### config.mk
export PLATFORM = asap7
export DESIGN_NAME = icache_responder_flat
export DESIGN_NICKNAME = d
export VERILOG_FILES = /design/src/rtl/icache_responder_if.sv /design/src/rtl/icache_responder.sv /design/src/flat_wrapper.sv
export SDC_FILE = /design/constraint.sdc
export NUM_CORES = 1
export LEC_CHECK = 0
export ABC_CLOCK_PERIOD_IN_PS = 702
export BUFFER_PORTS_ARGS = -buffer_cell BUFx2_ASAP7_75t_R
export CAP_MARGIN = 20
export CORE_ASPECT_RATIO = 1.1
export CORE_MARGIN = 3
export CORE_UTILIZATION = 62
export CORNER = TC
export CTS_CLUSTER_SIZE = 24
export DETAILED_ROUTE_END_ITERATION = 16
export HOLD_SLACK_MARGIN = 3.0
export PLACE_DENSITY = 0.92
export SYNTH_ARGS = -nofsm -noshare
export SYNTH_HDL_FRONTEND = slang
export SYNTH_SLANG_ARGS = --single-unit
### constraint.sdc
# times in ps, capacitances in fF
create_clock -name CLK -period 702 [get_ports CLK]
set_input_delay 105.3 -clock CLK [delete_from_list [all_inputs] [get_ports CLK]]
set_output_delay 105.3 -clock CLK [all_outputs]
set_load 2 [all_outputs]
### src/rtl/icache_responder_if.sv
// Fetch-side bus bundle for icache_responder.
// Datapath request/response plus memory-controller read port.
interface icache_responder_if #(
  parameter int PC_WIDTH = 32
);
  logic                imemREN;
  logic [PC_WIDTH-1:0] imemaddr;
  logic                ihit;
  logic [PC_WIDTH-1:0] imemload;
  logic                iREN;
  logic [PC_WIDTH-1:0] iaddr;
  logic                iwait;
  logic [PC_WIDTH-1:0] iload;

  modport slave (
    input  imemREN,
    input  imemaddr,
    input  iwait,
    input  iload,
    output ihit,
    output imemload,
    output iREN,
    output iaddr
  );

  modport master (
    output imemREN,
    output imemaddr,
    output iwait,
    output iload,
    input  ihit,
    input  imemload,
    input  iREN,
    input  iaddr
  );
endinterface

### src/rtl/icache_responder.sv
// Direct-mapped 2-word-block read-only instruction cache.
// Optional hit/miss counters when ICACHE_STATS_EN is defined.
module icache_responder #(
  parameter int SETS     = 8,
  parameter int PC_WIDTH = 32
) (
  input  logic CLK,
  input  logic nRST,
  icache_responder_if.slave bus
`ifdef ICACHE_STATS_EN
  ,
  output logic [31:0] hit_count,
  output logic [31:0] miss_count
`endif
);

  localparam int IDX_W = $clog2(SETS);
  localparam int TAG_W = PC_WIDTH - IDX_W - 3;

  typedef enum logic [1:0] {
    IDLE,
    FETCH0,
    FETCH1
  } state_t;

  state_t state, next_state;

  logic [SETS-1:0]     valid;
  logic [TAG_W-1:0]    tags  [SETS];
  logic [PC_WIDTH-1:0] word0 [SETS];
  logic [PC_WIDTH-1:0] word1 [SETS];
  logic [PC_WIDTH-1:0] maddr;

  logic [IDX_W-1:0] idx;
  logic [IDX_W-1:0] midx;
  logic [TAG_W-1:0] tag;
  logic [TAG_W-1:0] mtag;
  logic             hit;
  logic             miss;
  logic             fill0;
  logic             fill1;
  logic             unused_bits;

  assign idx  = bus.imemaddr[IDX_W+2:3];
  assign tag  = bus.imemaddr[PC_WIDTH-1:IDX_W+3];
  assign midx = maddr[IDX_W+2:3];
  assign mtag = maddr[PC_WIDTH-1:IDX_W+3];

  // Byte offset is ignored; the fill address is always block aligned.
  assign unused_bits = ^{bus.imemaddr[1:0], maddr[2:0]};

  // Lookup is only meaningful in IDLE; a frame being refilled never hits.
  assign hit   = (state == IDLE) && bus.imemREN
               && valid[idx] && (tags[idx] == tag);
  assign miss  = (state == IDLE) && bus.imemREN && !hit;
  assign fill0 = (state == FETCH0) && !bus.iwait;
  assign fill1 = (state == FETCH1) && !bus.iwait;

  // State register.
  always_ff @(posedge CLK or negedge nRST) begin
    if (!nRST) state <= IDLE;
    else       state <= next_state;
  end

  // Next-state logic: miss -> two word reads -> back to lookup.
  always_comb begin
    next_state = state;
    unique case (state)
      IDLE:    if (miss)  next_state = FETCH0;
      FETCH0:  if (fill0) next_state = FETCH1;
      FETCH1:  if (fill1) next_state = IDLE;
      default: next_state = IDLE;
    endcase
  end

  // Outputs: combinational hit in IDLE, memory requests in FETCH states.
  always_comb begin
    bus.ihit     = 1'b0;
    bus.imemload = '0;
    bus.iREN     = 1'b0;
    bus.iaddr    = '0;
    unique case (state)
      IDLE: begin
        bus.ihit = hit;
        if (hit)
          bus.imemload = bus.imemaddr[2] ? word1[idx]
                                         : word0[idx];
      end
      FETCH0: begin
        bus.iREN  = 1'b1;
        bus.iaddr = {maddr[PC_WIDTH-1:3], 3'b000};
      end
      FETCH1: begin
        bus.iREN  = 1'b1;
        bus.iaddr = {maddr[PC_WIDTH-1:3], 3'b100};
      end
      default: ;
    endcase
  end

  // Miss address is held for the whole fill, even if the PC redirects.
  always_ff @(posedge CLK or negedge nRST) begin
    if (!nRST)     maddr <= '0;
    else if (miss) maddr <= bus.imemaddr;
  end

  // Valid bits: set when the second word lands; a conflict keeps it set.
  always_ff @(posedge CLK or negedge nRST) begin
    if (!nRST)      valid       <= '0;
    else if (fill1) valid[midx] <= 1'b1;
  end

  // Tag and data arrays carry no reset.
  always_ff @(posedge CLK) begin
    if (fill0) word0[midx] <= bus.iload;
    if (fill1) begin
      word1[midx] <= bus.iload;
      tags[midx]  <= mtag;
    end
  end

`ifdef ICACHE_STATS_EN
  // Free-running hit/miss counters, wrapping naturally.
  always_ff @(posedge CLK or negedge nRST) begin
    if (!nRST) begin
      hit_count  <= '0;
      miss_count <= '0;
    end else begin
      if (bus.ihit) hit_count  <= hit_count + 32'd1;
      if (miss)     miss_count <= miss_count + 32'd1;
    end
  end
`endif

endmodule

### src/flat_wrapper.sv
// flat-port wrapper written by rule: the top's interface ports become plain ports
module icache_responder_flat 
#(
  parameter int SETS     = 8,
  parameter int PC_WIDTH = 32
)
  (CLK, nRST, bus_imemREN, bus_imemaddr, bus_iwait, bus_iload, bus_ihit, bus_imemload, bus_iREN, bus_iaddr);
  icache_responder_if #(.PC_WIDTH(PC_WIDTH)) bus_i ();
  input  logic CLK;
  input  logic nRST;
  input wire logic [$bits(bus_i.imemREN)-1:0] bus_imemREN;
  input wire logic [$bits(bus_i.imemaddr)-1:0] bus_imemaddr;
  input wire logic [$bits(bus_i.iwait)-1:0] bus_iwait;
  input wire logic [$bits(bus_i.iload)-1:0] bus_iload;
  output wire logic [$bits(bus_i.ihit)-1:0] bus_ihit;
  output wire logic [$bits(bus_i.imemload)-1:0] bus_imemload;
  output wire logic [$bits(bus_i.iREN)-1:0] bus_iREN;
  output wire logic [$bits(bus_i.iaddr)-1:0] bus_iaddr;
  assign bus_i.imemREN = bus_imemREN;
  assign bus_i.imemaddr = bus_imemaddr;
  assign bus_i.iwait = bus_iwait;
  assign bus_i.iload = bus_iload;
  assign bus_ihit = bus_i.ihit;
  assign bus_imemload = bus_i.imemload;
  assign bus_iREN = bus_i.iREN;
  assign bus_iaddr = bus_i.iaddr;
  icache_responder #(.SETS(SETS), .PC_WIDTH(PC_WIDTH)) u_core (.CLK(CLK), .nRST(nRST), .bus(bus_i));
endmodule
==> reports/results.ini, run 1 <==
[synthesis]
ys_ff_latch = 759
synth_comb_area_leader = compound AO/OA/AOI/OAI gates
synthXorXnorAreaFrac = 0.00396
synthSimpleGateAreaFrac = 0.241
synthFlopType = DFFHQNx1
synth_area_leaders = DFFHQNx1 (40%), AO21x1 (9.0%), OA211x2 (7.1%)
ys_types = 38
synth_fa_ha_area_frac = 0
synth.largest_area_cell = DFFHQNx1
synth_area_um2 = 527
syn_area_per_cell_um2 = 0.126
syn_inst = 4189
synth_warnings = 1
synthArstFlopShare = 0.0514
yosysSeqAreaShare = 0.426
synth_compound_area_frac = 0.243
yosysTopAreaCellShare = 0.398

[clock_tree]
cts_sinks = 759
cts_resized = 0
post-cts-setup-buffer-count = 0
tritoncts = built
path_clk_slew_ps = 16
cts_made_buffers = 40
cts_max_level = 2
hold_buffers = 0
cts-root-buf = BUFx8
clk_path_buf_depth = 3
insertion_delay_ps = 97

[critical_path]
r2r_end = u_core.word0[5][31]
start_kind = primary input
rr_startpoint = u_core.maddr[3]
r2r_cells = 7
critical_path_required_ps = 597
cp_data_arrival_time_ps = 590
criticalPathCategory = primary input to primary output
crit_path_end_kind = primary output
startpoint = bus_imemaddr[3]
critical_path.max_fanout = 73
reg2reg_slack_ps = 229

[place]
portBuffers = 129
hpwlAfterDp_um = 6980
gp_congestion = 0.594
dp.cells = 4309

[die]
die-area_um2 = 1240
core_region_area_um2 = 839
start_util = 0.628
pin_count = 134
dieHeight_um = 36.6
row_count = 112
fp.dieW_um = 33.8

[final_layout]
fin_cells = 4377
final_cell_mix = DFFHQNx1 (720), AO21x1 (545), NOR2x1 (426), NAND2x1 (400), INVx1 (344)
syn2layout_area_growth_pct = 2.52
n_antenna_cell = 0
nets = 4138
drive_gt1_frac = 0.215
layout_commonest_cell = DFFHQNx1
utilization = 0.644

[timing]
fin_crit_sh = 0.990
finalHoldViolCount = 0
fin_setup_tns_ps = 0
max_freq_mhz = 1440
grt_setup_unrepaired = no
finalSetupViolations = 0
drv_slew = 0
tightestPinTransition_ps = 287
fin_skew_ps = 10.2
slew_headroom = 0.105
period_minus_slack_ps = 695
hold_slack_ps = 36.8

[run]
drv_cap = 0

[power]
peakVddDrop_v = 0.00330
p_leak_uw = 0.453
p_per_area_nw_per_um2 = 9850

[min_path]
hold_class = primary input to flop
min_to = u_core.state[1]
min_from = bus_iwait
hold_path_depth = 2

[routing]
route.detailed.drc = 0
drtPass1Iterations = 7
antenna_left = 0
via_per_inst = 8.26
wl_um = 11500
drt-initial-drc-count = 1045
wl_per_cell_um = 2.62
num_vias = 36200

[global_routing]
grtUsagem3 = 0.228
grt_pass1_wl_um = 17400
overflow = 0
top_usage_layer = M2
grt_use_m4 = 0.0262
m2_usage = 0.240
grt_pass1_vias = 32100
track_usage = 0.107
grt_max_degree = 187

[outcome]
outcome = finished, final reports clean

[through the flow]
step           setup slack, ps  area, um2  power [uW]
2_1_floorplan              110        529        4260
3_3_place_gp              32.9        524        4430
3_5_place_dp              27.3        524        4460
4_1_cts                   26.8        540        5310
5_1_grt                   10.4        540        5460
6_report                  6.80        540        5320
[worst max path at each step]
stage	end	slack (ps)	cells after the start
after floorplan	bus_imemload[10]	110	12
after global placement	bus_imemload[17]	33	11
after detailed placement	bus_imemload[28]	27	11
after CTS	bus_imemload[28]	27	11
after global routing	bus_imemload[24]	10	12
final	bus_imemload[24]	7	12
[sequential cells by signal (all words and copies together), names as in the netlist]
name / cells
u_core.word1: 256
u_core.tags: 208
u_core.maddr: 29
u_core.state: 2
u_core.word0: 256
u_core.valid: 8
[cells by family after synthesis]
family / Yosys count
simple gates: 1442
xor+xnor: 13
other cells: 2
flops: 759
buf+inv: 744
compound gates: 1229
[worst max-delay path: stages]
cell	delay (ps)
BUFx6f	22
BUFx10	36
OA211x2	72
OR3x1	31
AND2x2	21
XNOR2x2	28
OR3x1	32
AOI211x1	14
AND5x1	52
BUFx3	40
OA21x2	34
BUFx2	22
[final cells by class]
| cell class | instances | area, um2 |
|---|---|---|
| fill | 3861 | 299 |
| clock buffer | 63 | 15.1 |
| sequential | 759 | 225 |
| tap | 281 | 8.19 |
| tie | 41 | 1.79 |
| inverter | 348 | 15.3 |
| multi-input combinational | 2684 | 257 |
| timing repair buffer | 196 | 17.2 |
| clock inverter | 5 | 0.729 |
[Yosys cell counts (6+ instances only)]
cell type    number
AND2x2          143
AND3x1          293
AND4x1            7
AO211x2          10
AO21x1          545
AO33x2           13
AOI21x1         219
BUFx2           375
BUFx3            12
BUFx6f            6
DFFASRHQNx1      39
DFFHQNx1        720
INVx1           345
NAND2x1         400
NOR2x1          426
OA211x2         322
OA21x2           95
OAI21x1          16
OR2x2            12
OR3x1           135
OR4x1            12
XNOR2x2          13
[power by group]
group	leakage (uW)	internal, uW	switching (uW)
sequential	0.169	2290	440
clock	0.0237	447	438
combinational	0.260	923	788
[per-layer routing]
layer | vias up | routed length (um)
M1 | 13700 | -
M2 | 19300 | 3600
M3 | 2841 | 5740
M4 | 299 | 1750
M5 | 6 | 380
M6 | 0 | 1
M7 | - | 0
Power figures use the tool's default switching activity.
==> inputs of run 2 (changes only) <==
- CORE_MARGIN: 3 -> 1.5
==> run 2 against run 1 <==
  * The run now ends with slew limit, setup timing unresolved
  * Sequential share of layout area shrank 0.081 points
  * First-iteration DRC count is 5.2% higher
  * Critical path depth shrank 4
  * Sequential power about the same
  * Combinational power barely moved
  * Largest cell class unchanged
  * Largest power group unchanged
==> reports/results.ini, run 2 (same netlist as run 1, synthesis figures left out) <==
[global_routing]
grt_use_m4 = 0.0217  ; was 0.0262
grtUsagem3 = 0.280  ; was 0.228
track_usage = 0.129  ; was 0.107
grt_max_degree = 152  ; was 187
grt_pass1_wl_um = 17300  ; was 17400 um
m2_usage = 0.295  ; was 0.240
top_usage_layer = M2  ; unchanged
overflow = 0  ; unchanged
grt_pass1_vias = 32100  ; about the same

[routing]
wl_um = 11400  ; was 11500 um
via_per_inst = 8.32  ; was 8.26
num_vias = 36400  ; was 36200
route.detailed.drc = 0  ; unchanged
drt-initial-drc-count = 1099  ; was 1045
wl_per_cell_um = 2.61  ; was 2.62 um
drtPass1Iterations = 5  ; was 7
antenna_left = 0  ; unchanged

[outcome]
violations = slew limit, setup timing
outcome = finished, violations left  ; was finished, final reports clean

[final_layout]
nFillCells = 3919  ; was 3861
top_regs = u_core.word0: 256 flops, u_core.word1: 256 flops, u_core.tags: 208 flops  ; unchanged
drive_gt1_frac = 0.215  ; about the same
n_antenna_cell = 0  ; unchanged
layout_commonest_cell = DFFHQNx1  ; unchanged
final_cell_mix = DFFHQNx1 (720), AO21x1 (545), NOR2x1 (426), NAND2x1 (400), INVx1 (344)  ; unchanged
nets = 4137  ; was 4138
syn2layout_area_growth_pct = 2.72  ; was 2.52%
utilization = 0.645  ; was 0.644

[timing]
fin_crit_sh = 1.04  ; was 0.990
max_freq_mhz = 1370  ; was 1440 MHz
slew_headroom = -0.247  ; was 0.105
period_minus_slack_ps = 730  ; was 695 ps
finalHoldViolCount = 0  ; unchanged
tightestPinTransition_ps = 399  ; was 287 ps
drv_slew = 67  ; was 0
grt_setup_unrepaired = no  ; unchanged
finalSetupViolations = 5  ; was 0
setup_ws_ps = -27.6  ; was 6.80 ps
hold_slack_ps = 37.1  ; was 36.8 ps
fin_skew_ps = 12.0  ; was 10.2 ps

[critical_path]
cp_num_buf_inv = 4  ; unchanged
crit_path_max_incr_delay_ps = 97  ; was 72 ps
path_delay_family = buffers and inverters  ; was simple AND/OR/NAND/NOR gates
cp.depth = 8  ; was 12
start_kind = primary input  ; unchanged
critical_path_required_ps = 597  ; about the same
rr_startpoint = u_core.maddr[5]  ; was u_core.maddr[3]
r2r_cells = 6  ; was 7
startpoint = bus_imemaddr[4]  ; was bus_imemaddr[3]
criticalPathCategory = primary input to primary output  ; unchanged
crit_path_top_delay_cell = OA211x2  ; unchanged
crit_path_end_kind = primary output  ; unchanged
critical_path.max_fanout = 148  ; was 73
crit_chain = BUFx8 -> BUFx3 -> BUFx10 -> OA211x2 -> OR3x1 -> AND3x1 -> OA21x2 -> BUFx2  ; was BUFx6f -> BUFx10 -> OA211x2 -> OR3x1 -> AND2x2 -> XNOR2x2 -> OR3x1 -> AOI211x1 -> AND5x1 -> BUFx3 -> OA21x2 -> BUFx2
cp_data_arrival_time_ps = 624  ; was 590 ps

[min_path]
hold_path_depth = 2  ; unchanged
hold_class = primary input to flop  ; unchanged
min_from = bus_iwait  ; unchanged

[die]
dieHeight_um = 33.6  ; was 36.6 um
start_util = 0.628  ; unchanged
die-area_um2 = 1030  ; was 1240 um2
fp.dieW_um = 30.8  ; was 33.8 um
core_region_area_um2 = 839  ; unchanged
pin_count = 134  ; unchanged
row_count = 112  ; unchanged

[clock_tree]
cts_sinks = 759  ; unchanged
cts_made_buffers = 40  ; unchanged
insertion_delay_ps = 101  ; was 97 ps
path_clk_slew_ps = 17  ; was 16 ps
post-cts-setup-buffer-count = 0  ; unchanged
cts-root-buf = BUFx8  ; unchanged
cts_max_level = 2  ; unchanged
hold_buffers = 0  ; unchanged
clk_path_buf_depth = 3  ; unchanged
tritoncts = built  ; unchanged
cts_resized = 0  ; unchanged

[place]
gp_congestion = 0.595  ; was 0.594
hpwlAfterDp_um = 6830  ; was 6980 um
portBuffers = 129  ; unchanged

[power]
p_leak_uw = 0.455  ; was 0.453 uW
peakVddDrop_v = 0.00382  ; was 0.00330 V
total_power_uw = 5350  ; was 5320 uW
p_per_area_nw_per_um2 = 9880  ; was 9850 nW/um2

[run]
drv_cap = 0  ; unchanged

-- run 2: layout make-up --
cell class / count / area (um2) / area share
clock buffer: 60 / 15.4 / 0.0284
clock inverter: 10 / 1.18 / 0.00218
inverter: 348 / 15.3 / 0.0283
multi-input combinational: 2684 / 257 / 0.475
sequential: 759 / 225 / 0.415
tap: 281 / 8.19 / 0.0151
tie: 41 / 1.79 / 0.00331
timing repair buffer: 195 / 17.6 / 0.0325
-- run 2: worst paths after layout --
check,endpoint,slack [ps]
setup / recovery,bus_imemload[0],-28
hold / removal,u_core.state[1],37
setup reg to reg,u_core.word1[6][26],187
hold reg to reg,u_core.tags[3][11],52
max in group asynchronous,u_core.valid[3],615
min in group asynchronous,u_core.maddr[14],38
-- run 2: metrics by stage --
step / cell area (um2) / setup slack [ps] / TNS, ps / std cells
3_5_place_dp: 524 / 16.1 / 0 / 4307
6_report: 541 / -27.6 / -92.8 / 4378
2_1_floorplan: 529 / 110 / 0 / 4228
4_1_cts: 541 / 15.1 / 0 / 4377
3_3_place_gp: 524 / 20.5 / 0 / 4307
5_1_grt: 541 / 1.95 / 0 / 4378
-- run 2: report_power, final --
group	total, uW	switching, uW	internal, uW
combinational	1710	784	924
clock	911	447	464
sequential	2730	441	2290
total	5350	1670	3680
-- run 2: layer usage --
layer	vias to the layer above	routed length (um)
M7	-	0
M6	4	1
M5	6	330
M4	263	1620
M3	2761	5830
M2	19700	3660
M1	13700	-
